## config.mk

```make
export PLATFORM = asap7
export DESIGN_NAME = ram8_access_ctrl_flat
export DESIGN_NICKNAME = d
export VERILOG_FILES = /design/src/rtl/ram8_access_ctrl_if.sv /design/src/rtl/ram8_access_ctrl.sv /design/src/flat_wrapper.sv
export SDC_FILE = /design/constraint.sdc
export NUM_CORES = 1
export LEC_CHECK = 0
export BUFFER_PORTS_ARGS = -buffer_cell BUFx4_ASAP7_75t_R
export CORE_ASPECT_RATIO = 1.25
export CORE_MARGIN = 0.75
export CORE_UTILIZATION = 49
export CORNER = WC
export DETAILED_ROUTE_END_ITERATION = 10
export PLACE_DENSITY = 0.79
export SLEW_MARGIN = 20
export SYNTH_ARGS = -nofsm -noshare
export SYNTH_HDL_FRONTEND = slang
export SYNTH_SLANG_ARGS = --single-unit
```

## constraint.sdc

```tcl
# times in ps, capacitances in fF
create_clock -name clk -period 315 [get_ports clk]
set_clock_uncertainty 10 [all_clocks]
set_input_delay 63 -clock clk [delete_from_list [all_inputs] [get_ports clk]]
set_output_delay 63 -clock clk [all_outputs]
set_load 1 [all_outputs]
```

## src/rtl/ram8_access_ctrl_if.sv

```systemverilog
// ram8_access_ctrl_if: request/response bundle between a requester and
// the ram8_access_ctrl front-end.
//
// Handshake: a request transfers on a rising clock edge where
// req_valid && req_ready are both 1. The requester holds req_we/req_addr/
// req_wdata stable while req_valid is high and not yet accepted.
// rsp_valid is a one-cycle pulse qualifying rsp_rdata; there is no response
// backpressure, and responses return in request order.
interface ram8_access_ctrl_if #(
  parameter int WIDTH  = 16,
  parameter int ADDR_W = 3
);
  logic              req_valid;
  logic              req_ready;
  logic              req_we;
  logic [ADDR_W-1:0] req_addr;
  logic [WIDTH-1:0]  req_wdata;
  logic              rsp_valid;
  logic [WIDTH-1:0]  rsp_rdata;

  modport master (
    output req_valid, req_we, req_addr, req_wdata,
    input  req_ready, rsp_valid, rsp_rdata
  );

  modport slave (
    input  req_valid, req_we, req_addr, req_wdata,
    output req_ready, rsp_valid, rsp_rdata
  );
endinterface

```

## src/rtl/ram8_access_ctrl.sv

```systemverilog
// ram8_access_ctrl: registered request/response front-end for the 8-word
// register RAM. Drives the RAM load/address/data from registers and
// registers the RAM's combinational read output into a response pulse.
// Optional clear sequencer is enabled by defining RAM8_CTRL_CLEAR_EN.
module ram8_access_ctrl #(
  parameter int WIDTH  = 16,
  parameter int ADDR_W = 3
) (
  input  logic              clk,
  input  logic              reset,
  ram8_access_ctrl_if.slave bus,
  input  logic              clr_start,
  output logic              busy,
  output logic              ram_load,
  output logic [ADDR_W-1:0] ram_address,
  output logic [WIDTH-1:0]  ram_in,
  input  logic [WIDTH-1:0]  ram_out,
  output logic [0:0]        dbg_state
);

  localparam logic [0:0] ST_IDLE  = 1'b0;
  localparam logic [0:0] ST_CLEAR = 1'b1;

  logic [0:0]        r_state;
  logic              r_load;
  logic [ADDR_W-1:0] r_address;
  logic [WIDTH-1:0]  r_in;
  logic              r_rd_pend;
  logic              r_rsp_valid;
  logic [WIDTH-1:0]  r_rsp_rdata;
  logic              w_accept;

`ifdef RAM8_CTRL_CLEAR_EN
  logic [ADDR_W-1:0] r_clr_cnt;

  // Requests are only taken in IDLE; a clear command takes priority.
  assign bus.req_ready = (r_state == ST_IDLE) && !clr_start && !reset;
  assign busy          = (r_state == ST_CLEAR);
`else
  logic w_unused_clr_start;

  // Without the sequencer nothing ever stalls a request.
  assign w_unused_clr_start = clr_start;
  assign bus.req_ready      = !reset;
  assign busy               = 1'b0;
`endif

  assign w_accept = bus.req_valid && bus.req_ready;

  // RAM drive registers, read-pending flag and the optional clear sequencer.
  always_ff @(posedge clk or posedge reset) begin
    if (reset) begin
      r_state   <= ST_IDLE;
      r_load    <= 1'b0;
      r_address <= '0;
      r_in      <= '0;
      r_rd_pend <= 1'b0;
`ifdef RAM8_CTRL_CLEAR_EN
      r_clr_cnt <= '0;
`endif
    end else begin
      r_load    <= 1'b0;
      r_rd_pend <= w_accept && !bus.req_we;
      if (w_accept) begin
        r_address <= bus.req_addr;
        if (bus.req_we) begin
          r_in   <= bus.req_wdata;
          r_load <= 1'b1;
        end
      end
`ifdef RAM8_CTRL_CLEAR_EN
      if ((r_state == ST_IDLE) && clr_start) begin
        // Address 0 is written in the first CLEAR cycle; the counter
        // already points at the next address.
        r_state   <= ST_CLEAR;
        r_load    <= 1'b1;
        r_address <= '0;
        r_in      <= '0;
        r_clr_cnt <= ADDR_W'(1);
      end else if (r_state == ST_CLEAR) begin
        if (r_address == '1) begin
          r_state <= ST_IDLE;
        end else begin
          r_load    <= 1'b1;
          r_address <= r_clr_cnt;
          r_clr_cnt <= r_clr_cnt + ADDR_W'(1);
        end
      end
`endif
    end
  end

  // Capture RAM read data one cycle after the read address is driven.
  always_ff @(posedge clk or posedge reset) begin
    if (reset) begin
      r_rsp_valid <= 1'b0;
      r_rsp_rdata <= '0;
    end else begin
      r_rsp_valid <= r_rd_pend;
      if (r_rd_pend) begin
        r_rsp_rdata <= ram_out;
      end
    end
  end

  assign ram_load      = r_load;
  assign ram_address   = r_address;
  assign ram_in        = r_in;
  assign bus.rsp_valid = r_rsp_valid;
  assign bus.rsp_rdata = r_rsp_rdata;
  assign dbg_state     = r_state;

endmodule
```

## src/flat_wrapper.sv

```systemverilog
// flat-port wrapper written by rule: the top's interface ports become plain ports
module ram8_access_ctrl_flat 
#(
  parameter int WIDTH  = 16,
  parameter int ADDR_W = 3
)
  (clk, reset, clr_start, busy, ram_load, ram_address, ram_in, ram_out, dbg_state, bus_req_valid, bus_req_we, bus_req_addr, bus_req_wdata, bus_req_ready, bus_rsp_valid, bus_rsp_rdata);
  ram8_access_ctrl_if #(.WIDTH(WIDTH), .ADDR_W(ADDR_W)) bus_i ();
  input  logic clk;
  input  logic reset;
  input  logic clr_start;
  output logic busy;
  output logic ram_load;
  output logic [ADDR_W-1:0] ram_address;
  output logic [WIDTH-1:0] ram_in;
  input  logic [WIDTH-1:0] ram_out;
  output logic [0:0] dbg_state;
  input wire logic [$bits(bus_i.req_valid)-1:0] bus_req_valid;
  input wire logic [$bits(bus_i.req_we)-1:0] bus_req_we;
  input wire logic [$bits(bus_i.req_addr)-1:0] bus_req_addr;
  input wire logic [$bits(bus_i.req_wdata)-1:0] bus_req_wdata;
  output wire logic [$bits(bus_i.req_ready)-1:0] bus_req_ready;
  output wire logic [$bits(bus_i.rsp_valid)-1:0] bus_rsp_valid;
  output wire logic [$bits(bus_i.rsp_rdata)-1:0] bus_rsp_rdata;
  assign bus_i.req_valid = bus_req_valid;
  assign bus_i.req_we = bus_req_we;
  assign bus_i.req_addr = bus_req_addr;
  assign bus_i.req_wdata = bus_req_wdata;
  assign bus_req_ready = bus_i.req_ready;
  assign bus_rsp_valid = bus_i.rsp_valid;
  assign bus_rsp_rdata = bus_i.rsp_rdata;
  ram8_access_ctrl #(.WIDTH(WIDTH), .ADDR_W(ADDR_W)) u_core (.clk(clk), .reset(reset), .bus(bus_i), .clr_start(clr_start), .busy(busy), .ram_load(ram_load), .ram_address(ram_address), .ram_in(ram_in), .ram_out(ram_out), .dbg_state(dbg_state));
endmodule
```

==> metrics.yaml, run 1 <==
yosys:
  yosys.area_share.simple: 0.146
  yosys-top-cells-area: "DFFASRHQNx1 59%, OA21x2 7.9%, OR4x1 6.7%, INVx1 6.6%, AND2x2 6.1%"
  ys.warnings.count: 1
  synth_compound_area_frac: 0.137
  synth_top_area_cell: "DFFASRHQNx1"
  synthArstFlopShare: 1.00
  yosysSeqAreaShare: 0.591
  synth.cell_area_um2: 24.4
  ys_seq_elements: 38
  synth_comb_area_leader: "simple AND/OR/NAND/NOR gates"
  synth_top_area_frac: 0.591
  yosys.area_share.adder: 0
  synthXorXnorAreaFrac: 0
  syn-instance-count: 164
  ys.flop_type: "DFFASRHQNx1"
  yosys.cell_types.count: 17
  yosysMostFrequentCell: "DFFASRHQNx1"
  synthTopCellsByCount: "38 x DFFASRHQNx1, 37 x INVx1, 19 x OA21x2"
  avgSynthCellArea_um2: 0.149
timing:
  worst_slack_ps: 9.59
  relSlewSlack: 0.687
  finalCritPeriodShare: 0.970
  tightest_slew_ps: 100
  rsz0062_at_grt: "yes"
  setup_viol: 0
  fmax_mhz: 3270
  setup_tns_ps: 0
  period_minus_slack_ps: 305
  final-max-slew-violation-count: 0
  hold_viol_final: 0
die:
  die_w_um: 7.81
  dieArea_um2: 73.3
  ioPinCount: 80
  start_util: 0.515
  core_um2: 47.4
  dieHeight_um: 9.39
  rows: 28
pwr:
  p_per_area_nw_per_um2: 7440
  p_leak_nw: 368
  peakVddDrop_mv: 1.94
detailed_routing:
  vias: 1911
  drc: 0
  drtIter0Drc: 17
  m3_length_um: 254
  dr_wl_m4_um: 64
  wl_um: 518
  avgRoutedWirePerCell_um: 1.46
  wl_m2_um: 168
  drt-pass1-iter-count: 3
  final_antenna_net_count: 0
  vias_per_cell: 5.37
global_routing:
  overflow: 0
  grt_max_degree: 20
  grt_pass1_vias: 1857
  grt_pass1_wl_um: 825
  grtUsageTotal: 0.0901
placement:
  preCtsSetupSlack_ps: 12.0
  place_congestion: 0.514
  portBuffers: 76
  dp_hpwl_um: 383
clock_network:
  tritoncts: "built"
  numCtsBuffers: 5
  clock-root-buffer: "BUFx2"
  cts.clk_slew.worst_paths_ps: 51
  htreeDepth: 2
  cts_sinks: 38
  cts_buffer_depth: 2
  insertion_delay_ps: 75
setup_path:
  worst_ep_arrival_time_ps: 232
  cp_max_fo: 2
  rr_endpoint: "u_core.bus.rsp_rdata[9]"
  critPathLaunchType: "flop"
  worst-setup-path-type: "reg -> out"
  rr_worst_depth: 3
  r2r_slack_ps: 47
  timing.rr.start: "u_core.r_rd_pend"
  cp-end-kind: "output pin"
  crit_required_ps: 242
min_path:
  whs_endpoint: "u_core.bus.rsp_rdata[7]"
  hold_path_class: "in -> reg"
  hp-start: "ram_out[7]"
  hold_depth: 2
finish:
  area_growth_pct: 51.4
  drive_gt1_frac: 0.503
  n_antenna_cell: 0
  nFillCells: 249
  layout.nets: 340
status:
  outcome: "completed"
flow_run:
  maxCapViolCount: 0
## registers in the layout, indices dropped and copies added (netlist names)
| signal | cells |
|---|---|
| u_core.ram_address | 3 |
| u_core.bus.rsp_rdata | 16 |
| u_core.ram_in | 16 |
| u_core.r_rd_pend | 1 |
| u_core.bus.rsp_valid | 1 |
| u_core.ram_load | 1 |
## cell type report
type / count / area [µm²] / share of cell area
Timing Repair Buffer: 101 / 9.81 / 0.266
Clock buffer: 7 / 0.510 / 0.0138
Tie cell: 40 / 1.75 / 0.0474
Sequential cell: 38 / 14.4 / 0.390
Tap cell: 56 / 1.63 / 0.0442
Multi-Input combinational cell: 73 / 6.90 / 0.187
Inverter: 41 / 1.92 / 0.0521
## cell usage in the layout, fill, tap and decap left out, types with 3 or more instances in the layout
cell	Yosys	routed
OR3x1	3	3
BUFx4f	1	13
BUFx4	0	62
OR4x1	16	16
AND2x2	17	17
TIEHIx1	1	38
OA21x2	19	19
DFFASRHQNx1	38	38
INVx2	3	6
INVx1	37	34
AO21x1	16	16
BUFx2	5	32
## metal layers
| layer | vias up | global-route usage | share of wire |
|---|---|---|---|
| M2 | 999 | 0.183 | 0.32 |
| M7 | - | 0 | 0 |
| M5 | 0 | 0.0325 | 0.058 |
| M6 | 0 | 0 | 0 |
| M4 | 42 | 0.0422 | 0.12 |
| M1 | 741 | - | - |
| M3 | 129 | 0.184 | 0.49 |
## worst max-delay path: stages, from the launching register on
cell and delay, ps:
DFFASRHQNx1 95, INVx1 23, BUFx4 38
## worst max-delay path by stage
| stage | start | end | slack [ps] | depth (start not counted) |
|---|---|---|---|---|
| final | u_core.ram_in[12] | ram_in[12] | 10 | 2 |
| after global routing | u_core.ram_in[8] | ram_in[8] | -2 | 2 |
| after CTS | u_core.ram_in[7] | ram_in[7] | 3 | 2 |
| after detailed placement | reset | u_core.ram_in[6] | 12 | 5 |
| after global placement | reset | u_core.ram_in[2] | 15 | 5 |
| after floorplan | reset | u_core.ram_in[0] | 13 | 5 |
## power by group
part           leakage (nW)  switching, mW  internal, mW
clock                  6.60         0.0327        0.0175
sequential             92.9        0.00517         0.115
combinational           269         0.0393        0.0646
## cells by family (layout without fill, tap and decap cells)
kind of cell / Yosys count / in the layout
buffers and inverters: 51 / 149
other: 2 / 40
AOI/OAI and AO/OA: 35 / 35
DFF: 38 / 38
and+or+nand+nor: 38 / 38
## per-stage QoR
step | util | instance area (µm²) | hold WS, ps | power, mW | cells
2_1_floorplan | - | 26.1 | 55.8 | 0.172 | 202
3_3_place_gp | 0.736 | 34.8 | 76.1 | 0.215 | 331
3_5_place_dp | 0.736 | 34.8 | 77.1 | 0.216 | 331
4_1_cts | 0.748 | 35.4 | 8.41 | 0.265 | 339
5_1_grt | 0.780 | 36.9 | 4.80 | 0.285 | 356
6_report | 0.780 | 36.9 | 10.9 | 0.275 | 356
## timing repair
| item | in CTS | in global routing |
|---|---|---|
| hold buffers | 1 | 0 |
| gates resized for setup | 0 | 18 |
| setup buffers | 0 | 17 |
| setup endpoints to repair | 0 | 25 |
| hold endpoints to repair | 3 | 0 |
No activity file was read; power rests on OpenSTA's default activity.
==> inputs of run 2 (changes only) <==
--- a/config.mk
+++ b/config.mk
@@ -8,10 +8,10 @@
 export BUFFER_PORTS_ARGS = -buffer_cell BUFx4_ASAP7_75t_R
 export CORE_ASPECT_RATIO = 1.25
 export CORE_MARGIN = 0.75
-export CORE_UTILIZATION = 49
+export CORE_UTILIZATION = 40
 export CORNER = WC
 export DETAILED_ROUTE_END_ITERATION = 10
-export PLACE_DENSITY = 0.79
+export PLACE_DENSITY = 0.67
 export SLEW_MARGIN = 20
 export SYNTH_ARGS = -nofsm -noshare
 export SYNTH_HDL_FRONTEND = slang
==> run 2 against run 1 <==
Clock power rose by 43%; clock-buffer cell count up 1; critical path depth stayed put; critical endpoint is now bus_rsp_rdata[6].
==> metrics.yaml, run 2 (synthesized netlist as in run 1, its figures left out) <==
clock_network:
  cts_sinks: 38  # unchanged
  cts_buffer_depth: 2  # unchanged
  tritoncts: "built"  # unchanged
  clock-root-buffer: "BUFx2"  # unchanged
  htreeDepth: 2  # unchanged
  cts.clk_slew.worst_paths_ps: 52  # was 51 ps
  numCtsBuffers: 5  # unchanged
  insertion_delay_ps: 77  # was 75 ps
pwr:
  p_leak_nw: 388  # was 368 nW
  peakVddDrop_mv: 1.94  # about the same
  p_per_area_nw_per_um2: 7850  # was 7440 nW/µm²
  finalPower_mw: 0.301  # was 0.275 mW
detailed_routing:
  vias: 1949  # was 1911
  avgRoutedWirePerCell_um: 1.41  # was 1.46 µm
  wl_m2_um: 182  # was 168 µm
  vias_per_cell: 5.25  # was 5.37
  drtIter0Drc: 18  # was 17
  drt-pass1-iter-count: 2  # was 3
  final_antenna_net_count: 0  # unchanged
  drc: 0  # unchanged
  wl_um: 523  # was 518 µm
  dr_wl_m4_um: 56  # was 64 µm
  m3_length_um: 254  # unchanged
placement:
  preCtsSetupSlack_ps: 27.1  # was 12.0 ps
  dp_hpwl_um: 385  # was 383 µm
  dp.cells: 338  # was 331
  place_congestion: 0.528  # was 0.514
  portBuffers: 76  # unchanged
  place_area_um2: 35.0  # was 34.8 µm²
setup_path:
  cp_max_fo: 2  # unchanged
  cp-end-kind: "output pin"  # unchanged
  worst_ep_arrival_time_ps: 232  # about the same
  critPathLaunchType: "flop"  # unchanged
  worst-setup-path-type: "reg -> out"  # unchanged
  critPathTopFamily: "flip-flops"  # unchanged
  rr_worst_depth: 3  # unchanged
  timing.rr.start: "u_core.r_rd_pend"  # unchanged
  crit_chain: "INVx1 -> BUFx4f"  # was INVx1 -> BUFx4
  r2r_slack_ps: 43  # was 47 ps
  rr_endpoint: "u_core.bus.rsp_rdata[15]"  # was u_core.bus.rsp_rdata[9]
  max_stage_delay_ps: 97  # was 95 ps
  worst-path-buf-inv: 2  # unchanged
  crit_required_ps: 242  # about the same
  cp_slowest_cell: "DFFASRHQNx1"  # unchanged
die:
  dieHeight_um: 10.2  # was 9.39 µm
  rows: 32  # was 28
  core_um2: 60.2  # was 47.4 µm²
  start_util: 0.405  # was 0.515
  die_w_um: 8.48  # was 7.81 µm
  dieArea_um2: 86.8  # was 73.3 µm²
  ioPinCount: 80  # unchanged
global_routing:
  overflow: 0  # unchanged
  grt_pass1_vias: 1830  # was 1857
  grtUsageTotal: 0.0770  # was 0.0901
  use_m4: 0.0322  # was 0.0422
  grtUsagem2: 0.153  # was 0.183
  gr-usage-m3: 0.158  # was 0.184
  grt_pass1_wl_um: 816  # was 825 µm
  grt.busiest_layer: "M3"  # unchanged
  grt_max_degree: 20  # unchanged
timing:
  relSlewSlack: 0.685  # was 0.687
  hold-worst-slack_ps: 8.21  # was 10.9 ps
  final-max-slew-violation-count: 0  # unchanged
  fmax_mhz: 3280  # was 3270 MHz
  setup_tns_ps: 0  # unchanged
  hold_viol_final: 0  # unchanged
  tightest_slew_ps: 101  # was 100 ps
  finalCritPeriodShare: 0.969  # was 0.970
  period_minus_slack_ps: 305  # about the same
  rsz0062_at_grt: "yes"  # unchanged
  worst_slack_ps: 9.69  # was 9.59 ps
  setup_viol: 0  # unchanged
finish:
  drive_gt1_frac: 0.515  # was 0.503
  area_growth_pct: 57.0  # was 51.4%
  nFillCells: 343  # was 249
  utilization: 0.636  # was 0.780
  finish.instance_area_um2: 38.3  # was 36.9 µm²
  layout.nets: 346  # was 340
  final_common_cell: "BUFx4"  # unchanged
  final_cell_mix: "41 x BUFx4, 38 x DFFASRHQNx1, 38 x TIEHIx1, 35 x BUFx2, 35 x BUFx4f"  # was 62 x BUFx4, 38 x DFFASRHQNx1, 38 x TIEHIx1, 34 x INVx1, 32 x BUFx2
  n_antenna_cell: 0  # unchanged
  fin_cells: 371  # was 356
status:
  outcome: "completed"  # unchanged
min_path:
  hp-start: "ram_out[4]"  # was ram_out[7]
  whs_endpoint: "u_core.bus.rsp_rdata[4]"  # was u_core.bus.rsp_rdata[7]
  hold_depth: 2  # unchanged
  hold_path_class: "in -> reg"  # unchanged
flow_run:
  maxCapViolCount: 0  # unchanged
[run 2: cell count changes in the layout (fill, tap and decap cells not counted), sizes merged]
cell	before	now
BUF	108	115
[run 2: where the power goes]
part	switching [mW]	internal, mW
logic	0.0412	0.0669
clock network	0.0343	0.0376
registers	0.00522	0.115
total	0.0807	0.220
[run 2: cell type report]
cell class | instances | area, µm² | area share
tap | 64 | 1.87 | 0.0487
timing repair buffer | 107 | 10.6 | 0.276
sequential | 38 | 14.4 | 0.376
multi-input combinational | 73 | 6.90 | 0.180
inverter | 41 | 1.92 | 0.0502
tie | 40 | 1.75 | 0.0457
clock buffer | 8 | 0.889 | 0.0232
[run 2: metal layers]
layer / share of wire / vias up
M7: 0 / -
M6: 0 / 0
M5: 0.057 / 0
M4: 0.11 / 48
M3: 0.49 / 127
M2: 0.35 / 1020
M1: - / 754
[run 2: repair_timing]
item,CTS,global route
hold endpoints to repair,0,3
resized for setup,0,38
hold buffers,0,3
endpoints found under the setup margin,0,35
setup buffers,0,22
[run 2: worst register-to-register path, delay by kind of cell, from the launching register on]
family	cells	stage delay, ps
buffers and inverters	1	67
DFF	1	101
AOI/OAI and AO/OA	1	25
and+or+nand+nor	1	43
[run 2: worst max-delay path by stage]
stage                     cells after the start                 to  slack, ps               startpoint
final                                         2   bus_rsp_rdata[6]         10  u_core.bus.rsp_rdata[6]
after global routing                          2         ram_in[13]         -5        u_core.ram_in[13]
after CTS                                     2         ram_in[13]          1        u_core.ram_in[13]
after detailed placement                      5  u_core.ram_in[13]         27                    reset
after global placement                        5   u_core.ram_in[5]         28                    reset
after floorplan                               5   u_core.ram_in[0]         13                    reset
